$ cat src/rtl/eim_frame_timing_gen_if.sv
// AXI-Stream beat bus with raster position sideband.
// Carries beats from the frame timing generator to the read data mux / AXIS packer.
interface eim_frame_timing_gen_if #(
  parameter int CNT_W = 16
);
  logic             axis_tvalid;
  logic             axis_tready;
  logic             axis_tuser;
  logic             axis_tlast;
  logic [CNT_W-1:0] h_count;
  logic [CNT_W-1:0] v_count;

  modport master (
    output axis_tvalid, axis_tuser, axis_tlast, h_count, v_count,
    input  axis_tready
  );

  modport slave (
    input  axis_tvalid, axis_tuser, axis_tlast, h_count, v_count,
    output axis_tready
  );
endinterface

$ cat src/rtl/eim_frame_timing_gen.sv
// Raster timing generator for the EIM readout path: VSYNC/HSYNC framing, h/v counters and
// AXI-Stream sideband with full tready backpressure, single-shot or continuous frames.
module eim_frame_timing_gen #(
  parameter int CNT_W      = 16,
  parameter int HSYNC_W    = 6,
  parameter int VSYNC_W    = 16,
  parameter int FSTART_DLY = 12
) (
  input  logic                   eim_clk,
  input  logic                   eim_rst,
  input  logic                   soft_rst_n,
  input  logic [CNT_W-1:0]       cfg_h_active,
  input  logic [CNT_W-1:0]       cfg_v_active,
  input  logic [CNT_W-1:0]       cfg_h_blank,
  input  logic [CNT_W-1:0]       cfg_v_blank,
  input  logic                   cfg_continuous,
  input  logic                   start,
  eim_frame_timing_gen_if.master axis,
  output logic                   hsync,
  output logic                   vsync,
  output logic                   frame_start,
  output logic                   frame_done,
  output logic                   busy,
  output logic                   cfg_err
);

  typedef enum logic [2:0] {S_IDLE, S_VS, S_ACT, S_HBLK, S_FEND} state_t;

  localparam logic [CNT_W-1:0] VS_LAST = CNT_W'(VSYNC_W - 1);
  localparam logic [CNT_W-1:0] HS_LAST = CNT_W'(HSYNC_W - 1);

  state_t                state;
  logic [CNT_W-1:0]      h_cnt;
  logic [CNT_W-1:0]      v_cnt;
  logic [CNT_W-1:0]      tmr;
  logic                  tvalid;
  logic [CNT_W-1:0]      h_last;
  logic [CNT_W-1:0]      v_last;
  logic [CNT_W-1:0]      hb_last;
  logic [CNT_W-1:0]      vb_last;
  logic [FSTART_DLY-1:0] sof_dly;

  logic cfg_ok;
  logic accept;
  logic eol;
  logic sof;

  assign cfg_ok = (cfg_h_active >= CNT_W'(2)) && (cfg_v_active != '0);
  assign accept = (state == S_IDLE) && start && cfg_ok;
  assign eol    = (h_cnt == h_last);
  assign sof    = tvalid && (h_cnt == '0) && (v_cnt == '0);

  assign axis.axis_tvalid = tvalid;
  assign axis.axis_tuser  = sof;
  assign axis.axis_tlast  = tvalid && eol;
  assign axis.h_count     = h_cnt;
  assign axis.v_count     = v_cnt;
  assign frame_start      = sof_dly[FSTART_DLY-1];

  // NOTE: shadow geometry is only read after a start has loaded it, so it needs no reset.
  // Last-index values are precomputed here so the frame loop compares without subtracting.
  always_ff @(posedge eim_clk) begin
    if (accept) begin
      h_last  <= cfg_h_active - 1'b1;
      v_last  <= cfg_v_active - 1'b1;
      hb_last <= (cfg_h_blank == '0) ? '0 : cfg_h_blank - 1'b1;
      vb_last <= (cfg_v_blank == '0) ? '0 : cfg_v_blank - 1'b1;
    end
  end

  always_ff @(posedge eim_clk or posedge eim_rst) begin
    if (eim_rst) begin
      state      <= S_IDLE;
      h_cnt      <= '0;
      v_cnt      <= '0;
      tmr        <= '0;
      tvalid     <= 1'b0;
      hsync      <= 1'b0;
      vsync      <= 1'b0;
      frame_done <= 1'b0;
      busy       <= 1'b0;
      cfg_err    <= 1'b0;
    end else if (!soft_rst_n) begin
      state      <= S_IDLE;
      h_cnt      <= '0;
      v_cnt      <= '0;
      tmr        <= '0;
      tvalid     <= 1'b0;
      hsync      <= 1'b0;
      vsync      <= 1'b0;
      frame_done <= 1'b0;
      busy       <= 1'b0;
      cfg_err    <= 1'b0;
    end else begin
      // NOTE: non-blocking throughout, so every branch below reads the pre-edge values.
      frame_done <= 1'b0;
      cfg_err    <= 1'b0;
      case (state)
        S_IDLE: begin
          if (start) begin
            if (cfg_ok) begin
              state <= S_VS;
              vsync <= 1'b1;
              busy  <= 1'b1;
              tmr   <= '0;
            end else begin
              cfg_err <= 1'b1;
            end
          end
        end
        S_VS: begin
          if (tmr == VS_LAST) begin
            state  <= S_ACT;
            vsync  <= 1'b0;
            tvalid <= 1'b1;
            h_cnt  <= '0;
            v_cnt  <= '0;
          end else begin
            tmr <= tmr + 1'b1;
          end
        end
        S_ACT: begin
          // tvalid stays high until the beat is taken; stalls freeze h/v.
          if (axis.axis_tready) begin
            if (!eol) begin
              h_cnt <= h_cnt + 1'b1;
            end else begin
              h_cnt  <= '0;
              tvalid <= 1'b0;
              tmr    <= '0;
              if (v_cnt == v_last) begin
                state      <= S_FEND;
                frame_done <= 1'b1;
                v_cnt      <= '0;
              end else begin
                state <= S_HBLK;
                hsync <= 1'b1;
                v_cnt <= v_cnt + 1'b1;
              end
            end
          end
        end
        S_HBLK: begin
          if (tmr == hb_last) begin
            state  <= S_ACT;
            hsync  <= 1'b0;
            tvalid <= 1'b1;
          end else begin
            tmr   <= tmr + 1'b1;
            hsync <= (tmr < HS_LAST);
          end
        end
        S_FEND: begin
          // cfg_continuous is sampled live so clearing it ends the run after this frame.
          if (tmr == vb_last) begin
            tmr <= '0;
            if (cfg_continuous) begin
              state <= S_VS;
              vsync <= 1'b1;
            end else begin
              state <= S_IDLE;
              busy  <= 1'b0;
            end
          end else begin
            tmr <= tmr + 1'b1;
          end
        end
        default: begin
          state <= S_IDLE;
          busy  <= 1'b0;
        end
      endcase
    end
  end

  // Pipelined SOF handshake; a pulse in flight survives the start of the next frame.
  always_ff @(posedge eim_clk or posedge eim_rst) begin
    if (eim_rst) begin
      sof_dly <= '0;
    end else if (!soft_rst_n) begin
      sof_dly <= '0;
    end else begin
      sof_dly <= FSTART_DLY'({sof_dly, sof && axis.axis_tready});
    end
  end

endmodule

$ cat src/flat_wrapper.sv
// flat-port wrapper written by rule: the top's interface ports become plain ports
module eim_frame_timing_gen_flat 
#(
  parameter int CNT_W      = 16,
  parameter int HSYNC_W    = 6,
  parameter int VSYNC_W    = 16,
  parameter int FSTART_DLY = 12
)
  (eim_clk, eim_rst, soft_rst_n, cfg_h_active, cfg_v_active, cfg_h_blank, cfg_v_blank, cfg_continuous, start, hsync, vsync, frame_start, frame_done, busy, cfg_err, axis_axis_tvalid, axis_axis_tuser, axis_axis_tlast, axis_h_count, axis_v_count, axis_axis_tready);
  eim_frame_timing_gen_if #(.CNT_W(CNT_W)) axis_i ();
  input  logic eim_clk;
  input  logic eim_rst;
  input  logic soft_rst_n;
  input  logic [CNT_W-1:0] cfg_h_active;
  input  logic [CNT_W-1:0] cfg_v_active;
  input  logic [CNT_W-1:0] cfg_h_blank;
  input  logic [CNT_W-1:0] cfg_v_blank;
  input  logic cfg_continuous;
  input  logic start;
  output logic hsync;
  output logic vsync;
  output logic frame_start;
  output logic frame_done;
  output logic busy;
  output logic cfg_err;
  output wire logic [$bits(axis_i.axis_tvalid)-1:0] axis_axis_tvalid;
  output wire logic [$bits(axis_i.axis_tuser)-1:0] axis_axis_tuser;
  output wire logic [$bits(axis_i.axis_tlast)-1:0] axis_axis_tlast;
  output wire logic [$bits(axis_i.h_count)-1:0] axis_h_count;
  output wire logic [$bits(axis_i.v_count)-1:0] axis_v_count;
  input wire logic [$bits(axis_i.axis_tready)-1:0] axis_axis_tready;
  assign axis_axis_tvalid = axis_i.axis_tvalid;
  assign axis_axis_tuser = axis_i.axis_tuser;
  assign axis_axis_tlast = axis_i.axis_tlast;
  assign axis_h_count = axis_i.h_count;
  assign axis_v_count = axis_i.v_count;
  assign axis_i.axis_tready = axis_axis_tready;
  eim_frame_timing_gen #(.CNT_W(CNT_W), .HSYNC_W(HSYNC_W), .VSYNC_W(VSYNC_W), .FSTART_DLY(FSTART_DLY)) u_core (.eim_clk(eim_clk), .eim_rst(eim_rst), .soft_rst_n(soft_rst_n), .cfg_h_active(cfg_h_active), .cfg_v_active(cfg_v_active), .cfg_h_blank(cfg_h_blank), .cfg_v_blank(cfg_v_blank), .cfg_continuous(cfg_continuous), .start(start), .axis(axis_i), .hsync(hsync), .vsync(vsync), .frame_start(frame_start), .frame_done(frame_done), .busy(busy), .cfg_err(cfg_err));
endmodule
$ cat config.mk
export PLATFORM = asap7
export DESIGN_NAME = eim_frame_timing_gen_flat
export DESIGN_NICKNAME = d
export VERILOG_FILES = /design/src/rtl/eim_frame_timing_gen_if.sv /design/src/rtl/eim_frame_timing_gen.sv /design/src/flat_wrapper.sv
export SDC_FILE = /design/constraint.sdc
export NUM_CORES = 1
export LEC_CHECK = 0
export ABC_AREA = 1
export BUFFER_PORTS_ARGS = -buffer_cell BUFx2_ASAP7_75t_R
export CAP_MARGIN = 30
export CORE_ASPECT_RATIO = 1.25
export CORE_MARGIN = 3
export CORE_UTILIZATION = 50
export CORNER = TC
export CTS_BUF_LIST = BUFx4_ASAP7_75t_R BUFx8_ASAP7_75t_R
export DETAILED_ROUTE_END_ITERATION = 12
export GPL_TIMING_DRIVEN = 0
export PLACE_DENSITY = 0.74
export SLEW_MARGIN = 30
export SYNTH_ARGS = -nofsm -noshare
export SYNTH_HDL_FRONTEND = slang
export SYNTH_SLANG_ARGS = --single-unit
$ cat constraint.sdc
# times in ps, capacitances in fF
create_clock -name eim_clk -period 320 [get_ports eim_clk]
set_input_delay 80 -clock eim_clk [delete_from_list [all_inputs] [get_ports eim_clk]]
set_output_delay 80 -clock eim_clk [all_outputs]
set_load 1 [all_outputs]
==> results of run 1 <==
-- cells in the final DEF (no fill, tap or decap), types with 9 or more instances in the layout --
master	instances
AOI21x1	27
DFFASRHQNx1	69
OA21x2	9
XOR2x2	85
BUFx8	18
TIEHIx1	69
BUFx3	71
OR3x1	11
NOR2x2	13
DFFHQNx1	64
AND3x1	41
BUFx6f	26
INVx3	10
INVx2	9
BUFx2	123
NAND3x1	13
OAI21x1	132
AO21x1	79
NAND2x1	117
XNOR2x2	44
AND4x1	15
NOR2x1	124
AND2x2	36
INVx1	107
-- logic make-up after synthesis --
kind of cell	Yosys count
compound gates	256
xor+xnor	132
buf+inv	164
flops	133
other cells	1
simple gates	396
-- timing repair --
item / CTS / global route
gates cloned: 0 / 4
pin swaps: 14 / 23
gates resized for setup: 33 / 38
setup buffers: 58 / 18
endpoints found under the setup margin: 94 / 62
-- per-layer routing --
layer | GRT usage | wire length (µm)
M2 | 0.1412 | 1038
M3 | 0.1456 | 1530
M4 | 0.02977 | 320
M5 | 0.03254 | 201
M6 | 0 | 0
M7 | 0 | 0
-- final cells by class --
| cell class | instances | area [µm²] | area share |
|---|---|---|---|
| buffer | 45 | 4.884 | 0.02859 |
| clock inverter | 11 | 0.7727 | 0.004524 |
| tie | 69 | 3.018 | 0.01767 |
| tap | 136 | 3.966 | 0.02322 |
| clock buffer | 21 | 3.455 | 0.02023 |
| sequential | 133 | 44.82 | 0.2624 |
| timing repair buffer | 191 | 17.23 | 0.1009 |
| inverter | 119 | 5.555 | 0.03252 |
| multi-input combinational | 784 | 87.12 | 0.5100 |
-- flip-flops by register name (all words and copies together) (netlist names) --
| name | cells |
|---|---|
| u_core.axis.axis_tvalid | 1 |
| u_core.axis.h_count | 16 |
| u_core.axis.v_count | 16 |
| u_core.busy | 1 |
| u_core.cfg_err | 1 |
| u_core.frame_done | 1 |
| u_core.h_last | 16 |
| u_core.hb_last | 16 |
| u_core.hsync | 1 |
| u_core.sof_dly | 12 |
| u_core.state | 3 |
| u_core.tmr | 16 |
| u_core.v_last | 16 |
| u_core.vb_last | 16 |
| u_core.vsync | 1 |
-- path summary, 6_finish.rpt --
kind | start | end | depth (start not counted)
min reg2reg | u_core.sof_dly[4]$_DFF_PP0_ | u_core.sof_dly[5]$_DFF_PP0_ | 1
min in group eim_clk | cfg_v_blank[0] | u_core.vb_last[0]$_SDFFCE_PP0P_ | 2
max | u_core.axis.h_count[4]$_DFFE_PP0P_ | axis_axis_tlast | 7
max reg2reg | u_core.axis.h_count[4]$_DFFE_PP0P_ | u_core.tmr[10]$_DFFE_PP0P_ | 13
max in group asynchronous | eim_rst | u_core.axis.v_count[8]$_DFFE_PP0P_ | 4
min | eim_rst | u_core.sof_dly[8]$_DFF_PP0_ | 2
-- power breakdown --
group,switching [mW],internal (mW)
combinational,0.627,0.628
sequential,0.111,0.640
clock,0.194,0.217
total,0.932,1.48
-- Yosys cell counts (all sizes together) (15+ instances only) --
master     instances
DFFHQN            64
AND3              43
INV              119
OAI21            132
AND4              15
AOI21             27
XNOR2             45
XOR2              87
AO21              79
BUF               45
NAND2            125
NOR2             137
NAND3             15
DFFASRHQN         69
AND2              38
==> results by group, run 1 <==
Outcome
  • Outcome: finished with violations
  • Failing checks: negative setup slack

Worst setup path
  • Worst path most repeated cell: NOR2x1
  • Worst R2R Setup Slack: -11 ps
  • Critical Path, Cell by Cell: XOR2x2 -> NOR2x1 -> NAND2x1 -> NOR2x2 -> NAND2x2 -> NOR2x1 -> BUFx3
  • CP max stage delay: 69 ps
  • Delay-heaviest family, CP: simple AND/OR/NAND/NOR gates
  • Critical path peak fanout: 3
  • Crit path launch type: flop
  • WP data arrival: 288 ps
  • Crit Path Class: reg -> out
  • CP endpoint kind: primary output
  • Buf/Inv on CP: 1
  • CP max stage cell: DFFASRHQNx1
  • Worst endpoint required time: 240 ps

Route
  • Detailed Route WL: 3.091 mm
  • Number of detailed-route iterations in the first pass: 4
  • Via density per instance: 6.476
  • Drt drc: 0
  • DR iter-0 viols: 177
  • Via count: 9773
  • Final ANT Viol Nets: 0
  • DR WL/cell: 2.048 µm

STA
  • Worst-Margin Slew: 67.67 ps
  • Fin worst setup slack: -47.93 ps
  • Total negative slack: -366.5 ps
  • RSZ-0062 raised after global routing: yes
  • Final worst-path cycle share: 1.150
  • Clock Skew: 5.327 ps
  • Peak Freq: 2718 MHz
  • Rel. slew slack: 0.7885
  • Hold Vio Cnt, Final: 0
  • Tightest hold margin: 9.545 ps
  • Tmin final: 367.9 ps
  • Setup-failing EPs final: 35
  • Final Max Slew Viols: 0

Logic synthesis
  • Async SR Flop Fraction: 0.5188
  • Primary FF master, synth: DFFASRHQNx1
  • Post-synthesis compound-gate area fraction: 0.1972
  • Largest family of logic cells by synthesized area: simple AND/OR/NAND/NOR gates
  • Post-synthesis xor/xnor area fraction: 0.1508
  • Synth top area share: 0.1859
  • FF+latch count, synth: 133
  • Synth cell types: 41
  • Seq/Total Area, Yosys: 0.3186
  • Cells after Synth: 1082
  • Leading post-synthesis cells by cell area: DFFASRHQNx1, DFFHQNx1, OAI21x1
  • Cell area after synthesis: 140.7 µm²
  • Adder-cell area share of the yosys netlist: 0
  • Post-synthesis simple-gate area fraction: 0.2645
  • Syn Area/Cell: 0.1300 µm²
  • Yosys warning count: 1
  • Area leader, netlist: DFFASRHQNx1

Placement
  • HPWL Detailed: 2.456 mm
  • Placed Instances: 1398
  • GP Congestion: 0.5456
  • Post-DP Area: 156.4 µm²
  • Setup slack at placement: -64.79 ps
  • Port Buf Inserts: 110

Flow run
  • MaxCap Viol Count: 0

Hold path
  • Hold WC Path Type: in -> async

Die
  • Chip Height: 24.75 µm
  • Die area: 519.9 µm²
  • Initial Util: 0.5123
  • Ports: 111
  • Die Width: 21.00 µm
  • Num rows: 68
  • Core footprint: 274.6 µm²

GRT
  • GR Overflow Total: 0
  • Gr usage total: 0.07159
  • Pin count of the biggest net entering global routing: 32
  • Vias in the first global route: 9218
  • First-pass GRT wire length: 4.762 mm

Pwr
  • Power per Cell Area: 14150 nW/µm²
  • Leakage power: 147.3 nW
  • VDD IR max: 4870 µV
  • Pwr Total: 2.417 mW

Clock network
  • Clock Sinks: 133
  • H-tree lvl count: 4
  • Clock transition at path regs: 16 ps
  • CTS tree: built
  • Deepest clock path buffer count: 2
  • Hold_buf cts: 0
  • Root Driver: BUFx4
  • CTS Buf Count: 17
  • Clk Latency, worst-skew pair: 79 ps

Finish
  • Final Instance Area: 170.8 µm²
  • Layout Nets: 1430
  • Share of layout cells above drive strength 1: 0.3532
  • Post-Layout Cell Count: 1509
  • Filler cells: 1486
  • Area growth syn-to-layout: 21.42%
  • Ant diodes: 0
  • Util after Layout: 0.6220
Note: power is estimated with default switching activity, not from simulation.
==> run 2: changes to the inputs <==
Settings changed: CTS_BUF_LIST BUFx4_ASAP7_75t_R BUFx8_ASAP7_75t_R to BUFx8_ASAP7_75t_R.
==> results by group, run 2 (synthesis results as in run 1) <==
Finish
  • Share of layout cells above drive strength 1: 0.3433
  • Layout Nets: 1423
  • Commonest non-fill, non-tap cell in the layout: OAI21x1
  • Ant diodes: 0
  • Util after Layout: 0.6167
  • Filler cells: 1502
  • Commonest cells after routing, fill and taps aside: OAI21x1, NOR2x1, BUFx2
  • Area growth syn-to-layout: 20.39%

Hold path
  • Hold WC Path Type: in -> async

GRT
  • Vias in the first global route: 9214
  • GR Overflow Total: 0
  • Gr usage total: 0.07122
  • First-pass GRT wire length: 4.742 mm
  • Pin count of the biggest net entering global routing: 32

Clock network
  • Deepest clock path buffer count: 2
  • Clock transition at path regs: 16 ps
  • Hold_buf cts: 0
  • H-tree lvl count: 4
  • Root Driver: BUFx8
  • Clk Latency, worst-skew pair: 65 ps
  • CTS Buf Count: 17
  • CTS tree: built
  • Clock Sinks: 133

Pwr
  • Pwr Total: 2.406 mW
  • VDD IR max: 4703 µV
  • Leakage power: 143.5 nW
  • Power per Cell Area: 14210 nW/µm²

Worst setup path
  • Worst endpoint required time: 240 ps
  • Critical path peak fanout: 2
  • Crit path launch type: flop
  • Cells on worst reg2reg path: 13
  • CP max stage cell: DFFASRHQNx1
  • Crit Path Class: reg -> out
  • R2R Path End: u_core.tmr[10]$_DFFE_PP0P_
  • Buf/Inv on CP: 1
  • CP endpoint kind: primary output
  • Delay-heaviest family, CP: simple AND/OR/NAND/NOR gates
  • CP max stage delay: 70 ps
  • Critical Path, Cell by Cell: XOR2x2 -> NOR2x1 -> NAND2x1 -> NOR2x2 -> NAND2x2 -> NOR2x1 -> BUFx3
  • WP data arrival: 270 ps
  • Worst path most repeated cell: NOR2x1
  • Reg2reg start: u_core.axis.h_count[13]$_DFFE_PP0P_
  • Worst R2R Setup Slack: -11 ps

STA
  • Clock Skew: 5.415 ps
  • RSZ-0062 raised after global routing: yes
  • Peak Freq: 2854 MHz
  • Fin worst setup slack: -30.37 ps
  • Setup-failing EPs final: 35
  • Final worst-path cycle share: 1.095
  • Final Max Slew Viols: 0
  • Rel. slew slack: 0.7660
  • Worst-Margin Slew: 74.87 ps
  • Hold Vio Cnt, Final: 0
  • Tmin final: 350.4 ps

Route
  • Wire length on M4: 328 µm
  • Via count: 9678
  • Via density per instance: 6.443
  • M3 Routed Length: 1.523 mm
  • WL M2: 1.025 mm
  • Final ANT Viol Nets: 0
  • Number of detailed-route iterations in the first pass: 4
  • Drt drc: 0
  • DR WL/cell: 2.050 µm
  • Detailed Route WL: 3.079 mm
  • DR iter-0 viols: 184

Placement
  • Port Buf Inserts: 110
  • Setup slack at placement: -64.79 ps
  • HPWL Detailed: 2.456 mm
  • GP Congestion: 0.5456

Die
  • Die area: 519.9 µm²
  • Die Width: 21.00 µm
  • Initial Util: 0.5123
  • Num rows: 68
  • Core footprint: 274.6 µm²
  • Chip Height: 24.75 µm
  • Ports: 111

Flow run
  • MaxCap Viol Count: 0

Outcome
  • Failing checks: negative setup slack
  • Outcome: finished with violations
## run 2: worst max path at each step
stage	start	to	slack [ps]	depth (start not counted)
3_3_place_gp	soft_rst_n	u_core.tmr[2]$_DFFE_PP0P_	-64	10
4_1_cts	u_core.axis.h_count[3]$_DFFE_PP0P_	axis_axis_tlast	-39	8
6_report	u_core.axis.h_count[13]$_DFFE_PP0P_	axis_axis_tlast	-30	7
3_5_place_dp	soft_rst_n	u_core.tmr[2]$_DFFE_PP0P_	-65	10
5_1_grt	u_core.axis.h_count[13]$_DFFE_PP0P_	axis_axis_tlast	-42	7
2_1_floorplan	u_core.state[1]$_DFFE_PP0P_	u_core.axis.v_count[1]$_DFFE_PP0P_	-8	11
## run 2: final cells by class
type                            count  area [µm²]  area share
Timing Repair Buffer              184       16.13     0.09521
Clock buffer                       19       3.324     0.01963
Clock inverter                     13      0.8602    0.005079
Tie cell                           69       3.018     0.01782
Multi-Input combinational cell    784       87.06      0.5140
Inverter                          119       5.409     0.03194
Tap cell                          136       3.966     0.02342
Sequential cell                   133       44.82      0.2646
Buffer                             45       4.782     0.02824
## run 2: report_power, final
part	total [mW]	internal (mW)	switching, mW
Sequential	0.751	0.640	0.111
Combinational	1.25	0.624	0.624
Clock	0.407	0.213	0.193
Total	2.41	1.48	0.928
## run 2: metrics by stage
stage	hold slack [ps]	instances	cell area (µm²)	setup TNS [ps]
2_1_floorplan	51.91	1150	143.7	-89.85
3_3_place_gp	53.77	1396	155.7	-4999
3_5_place_dp	53.72	1398	156.4	-4424
4_1_cts	23.20	1485	166.9	-260.4
5_1_grt	22.32	1502	169.4	-723.4
6_report	24.71	1502	169.4	-293.8
## run 2: repair_timing
action | in CTS | in global routing
endpoints found under the setup margin | 95 | 58
setup buffers | 55 | 13
gates resized for setup | 26 | 28
endpoints found under the hold margin | 0 | 0
pin swaps | 13 | 32
cloned | 0 | 4
## run 2: worst register-to-register path: cells and delay by family, from the launching register on
family / cells / stage delay (ps)
compound gates: 3 / 41
xor+xnor: 1 / 41
buf+inv: 5 / 94
flops: 1 / 70
simple gates: 4 / 65
## run 2: metal layers
metal  vias to the layer above  global-route usage  part of all wire
M1                        3939                   -                 -
M2                        5255              0.1401              0.33
M3                         402              0.1447              0.49
M4                          82             0.02954              0.11
M5                           0             0.03322             0.065
M6                           0                   0                 0
M7                           -                   0                 0
==> run 3: changes to the inputs <==
Settings changed: CORE_UTILIZATION 50 to 56, CTS_BUF_LIST BUFx8_ASAP7_75t_R to BUFx2_ASAP7_75t_R, PLACE_DENSITY 0.74 to 0.81, SETUP_SLACK_MARGIN from default to 20.0.
==> results by group, run 3 (synthesis results as in run 1) <==
Route
  • Number of detailed-route iterations in the first pass: 4
  • Wire length on M4: 434 µm
  • Via density per instance: 6.573
  • Via count: 10470
  • M3 Routed Length: 1.750 mm
  • WL M2: 1.027 mm
  • Final ANT Viol Nets: 0
  • Drt drc: 0
  • Detailed Route WL: 3.378 mm
  • DR WL/cell: 2.122 µm
  • DR iter-0 viols: 185

Finish
  • Commonest non-fill, non-tap cell in the layout: BUFx3
  • Layout Nets: 1521
  • Area growth syn-to-layout: 29.54%
  • Commonest cells after routing, fill and taps aside: BUFx3, OAI21x1, NOR2x1
  • Post-Layout Cell Count: 1592
  • Ant diodes: 0
  • Share of layout cells above drive strength 1: 0.4249

Pwr
  • VDD IR max: 3806 µV
  • Leakage power: 178.6 nW
  • Power per Cell Area: 12780 nW/µm²

Clock network
  • Clock transition at path regs: 39 ps
  • Clk Latency, worst-skew pair: 87 ps
  • CTS tree: built
  • H-tree lvl count: 4
  • Root Driver: BUFx2
  • Clock Sinks: 133
  • CTS Buf Count: 17
  • Deepest clock path buffer count: 2

STA
  • Fin worst setup slack: -67.49 ps
  • Hold Vio Cnt, Final: 0
  • Tmin final: 387.5 ps
  • Final worst-path cycle share: 1.211
  • Setup-failing EPs final: 56
  • Clock Skew: 7.782 ps
  • Final Max Slew Viols: 0
  • RSZ-0062 raised after global routing: yes
  • Rel. slew slack: 0.8002
  • Peak Freq: 2581 MHz
  • Tightest hold margin: 10.35 ps
  • Total negative slack: -1246 ps
  • Worst-Margin Slew: 63.92 ps

Placement
  • Port Buf Inserts: 110
  • HPWL Detailed: 2.370 mm
  • Placed Instances: 1390
  • GP Congestion: 0.5705

Hold path
  • Hold Path Origin: cfg_v_active[10]
  • Hold path cells: 3
  • Hold WC Path Type: in -> reg
  • Worst Hold End: u_core.v_last[10]$_DFFE_PP_

Worst setup path
  • Crit Path Class: reg -> out
  • CP endpoint kind: primary output
  • R2R Path End: u_core.axis.h_count[0]$_DFFE_PP0P_
  • WP data arrival: 307 ps
  • Crit path launch type: flop
  • Reg2reg start: u_core.axis.h_count[1]$_DFFE_PP0P_
  • Critical path peak fanout: 2
  • Worst R2R Setup Slack: -41 ps
  • Worst endpoint required time: 240 ps
  • Cells on worst reg2reg path: 13

GRT
  • First-pass GRT wire length: 4.977 mm
  • GR Overflow Total: 0
  • Vias in the first global route: 9721
  • Pin count of the biggest net entering global routing: 33
  • Gr usage total: 0.08117

Outcome
  • Outcome: finished with violations
  • Failing checks: negative setup slack

Die
  • Core footprint: 244.5 µm²
  • Die area: 478.6 µm²
  • Chip Height: 23.72 µm
  • Initial Util: 0.5754
  • Die Width: 20.18 µm
  • Ports: 111
  • Num rows: 64

Flow run
  • MaxCap Viol Count: 0
## run 3: changes by cell type in the layout (fill, tap and decap cells not counted), moves of 3 or more
| cell | previous run | this run |
|---|---|---|
| BUFx3 | 70 | 137 |
| BUFx6f | 23 | 84 |
| INVx1 | 114 | 74 |
| BUFx8 | 19 | 0 |
| INVx4 | 0 | 17 |
| INVx2 | 6 | 18 |
| NAND2x1 | 118 | 108 |
| NAND2x2 | 7 | 17 |
| BUFx2 | 124 | 115 |
| INVx3 | 10 | 16 |
| NAND3x1 | 13 | 10 |
| NAND3x2 | 2 | 5 |
## run 3: power breakdown
| group | internal [mW] | switching [mW] |
|---|---|---|
| Combinational | 0.668 | 0.654 |
| Sequential | 0.635 | 0.106 |
| Clock | 0.0782 | 0.188 |
| Total | 1.38 | 0.948 |
## run 3: repair_timing
action	CTS	global route
endpoints found under the hold margin	7	9
pin swaps	30	77
hold buffers	2	4
setup buffers	127	32
setup endpoints to repair	137	89
gates cloned	4	1
resized for setup	167	89
## run 3: per-stage QoR
step / setup slack, ps / power, mW / utilization / instance area [µm²]
3_3_place_gp: -62.84 / 1.866 / 0.6391 / 156.3
2_1_floorplan: -7.765 / 1.738 / - / 144.5
6_report: -67.49 / 2.329 / 0.7454 / 182.2
3_5_place_dp: -65.19 / 1.880 / 0.6419 / 156.9
4_1_cts: -63.64 / 2.270 / 0.7192 / 175.8
5_1_grt: -79.96 / 2.405 / 0.7454 / 182.2
## run 3: worst max path at each step
stage                                         endpoint                                start  slack, ps
global placement             u_core.tmr[7]$_DFFE_PP0P_                           soft_rst_n        -63
finish                                 axis_axis_tuser  u_core.axis.h_count[13]$_DFFE_PP0P_        -67
global route                           axis_axis_tuser  u_core.axis.h_count[13]$_DFFE_PP0P_        -80
floorplan           u_core.axis.v_count[1]$_DFFE_PP0P_          u_core.state[1]$_DFFE_PP0P_         -8
CTS                                    axis_axis_tuser   u_core.axis.h_count[6]$_DFFE_PP0P_        -64
detailed placement           u_core.tmr[2]$_DFFE_PP0P_                           soft_rst_n        -65
## run 3: final cells by class
type	instances	area, µm²
multi-input combinational	784	88.05
tie	69	3.018
fill	1112	62.24
timing repair buffer	282	28.18
clock buffer	21	1.531
sequential	133	44.82
clock inverter	11	0.8019
buffer	45	5.438
inverter	119	6.663
tap	128	3.732
## run 3: critical path, cell delays in order (launching register included)
cell	delay [ps]
DFFASRHQNx1	74
BUFx3	27
AND4x1	31
AND4x1	34
AND3x2	34
BUFx3	20
## run 3: routing by layer
layer	GRT usage	part of all wire
M4	0.04199	0.13
M6	0	0
M3	0.1726	0.52
M7	0	0
M5	0.03198	0.049
M2	0.1480	0.30
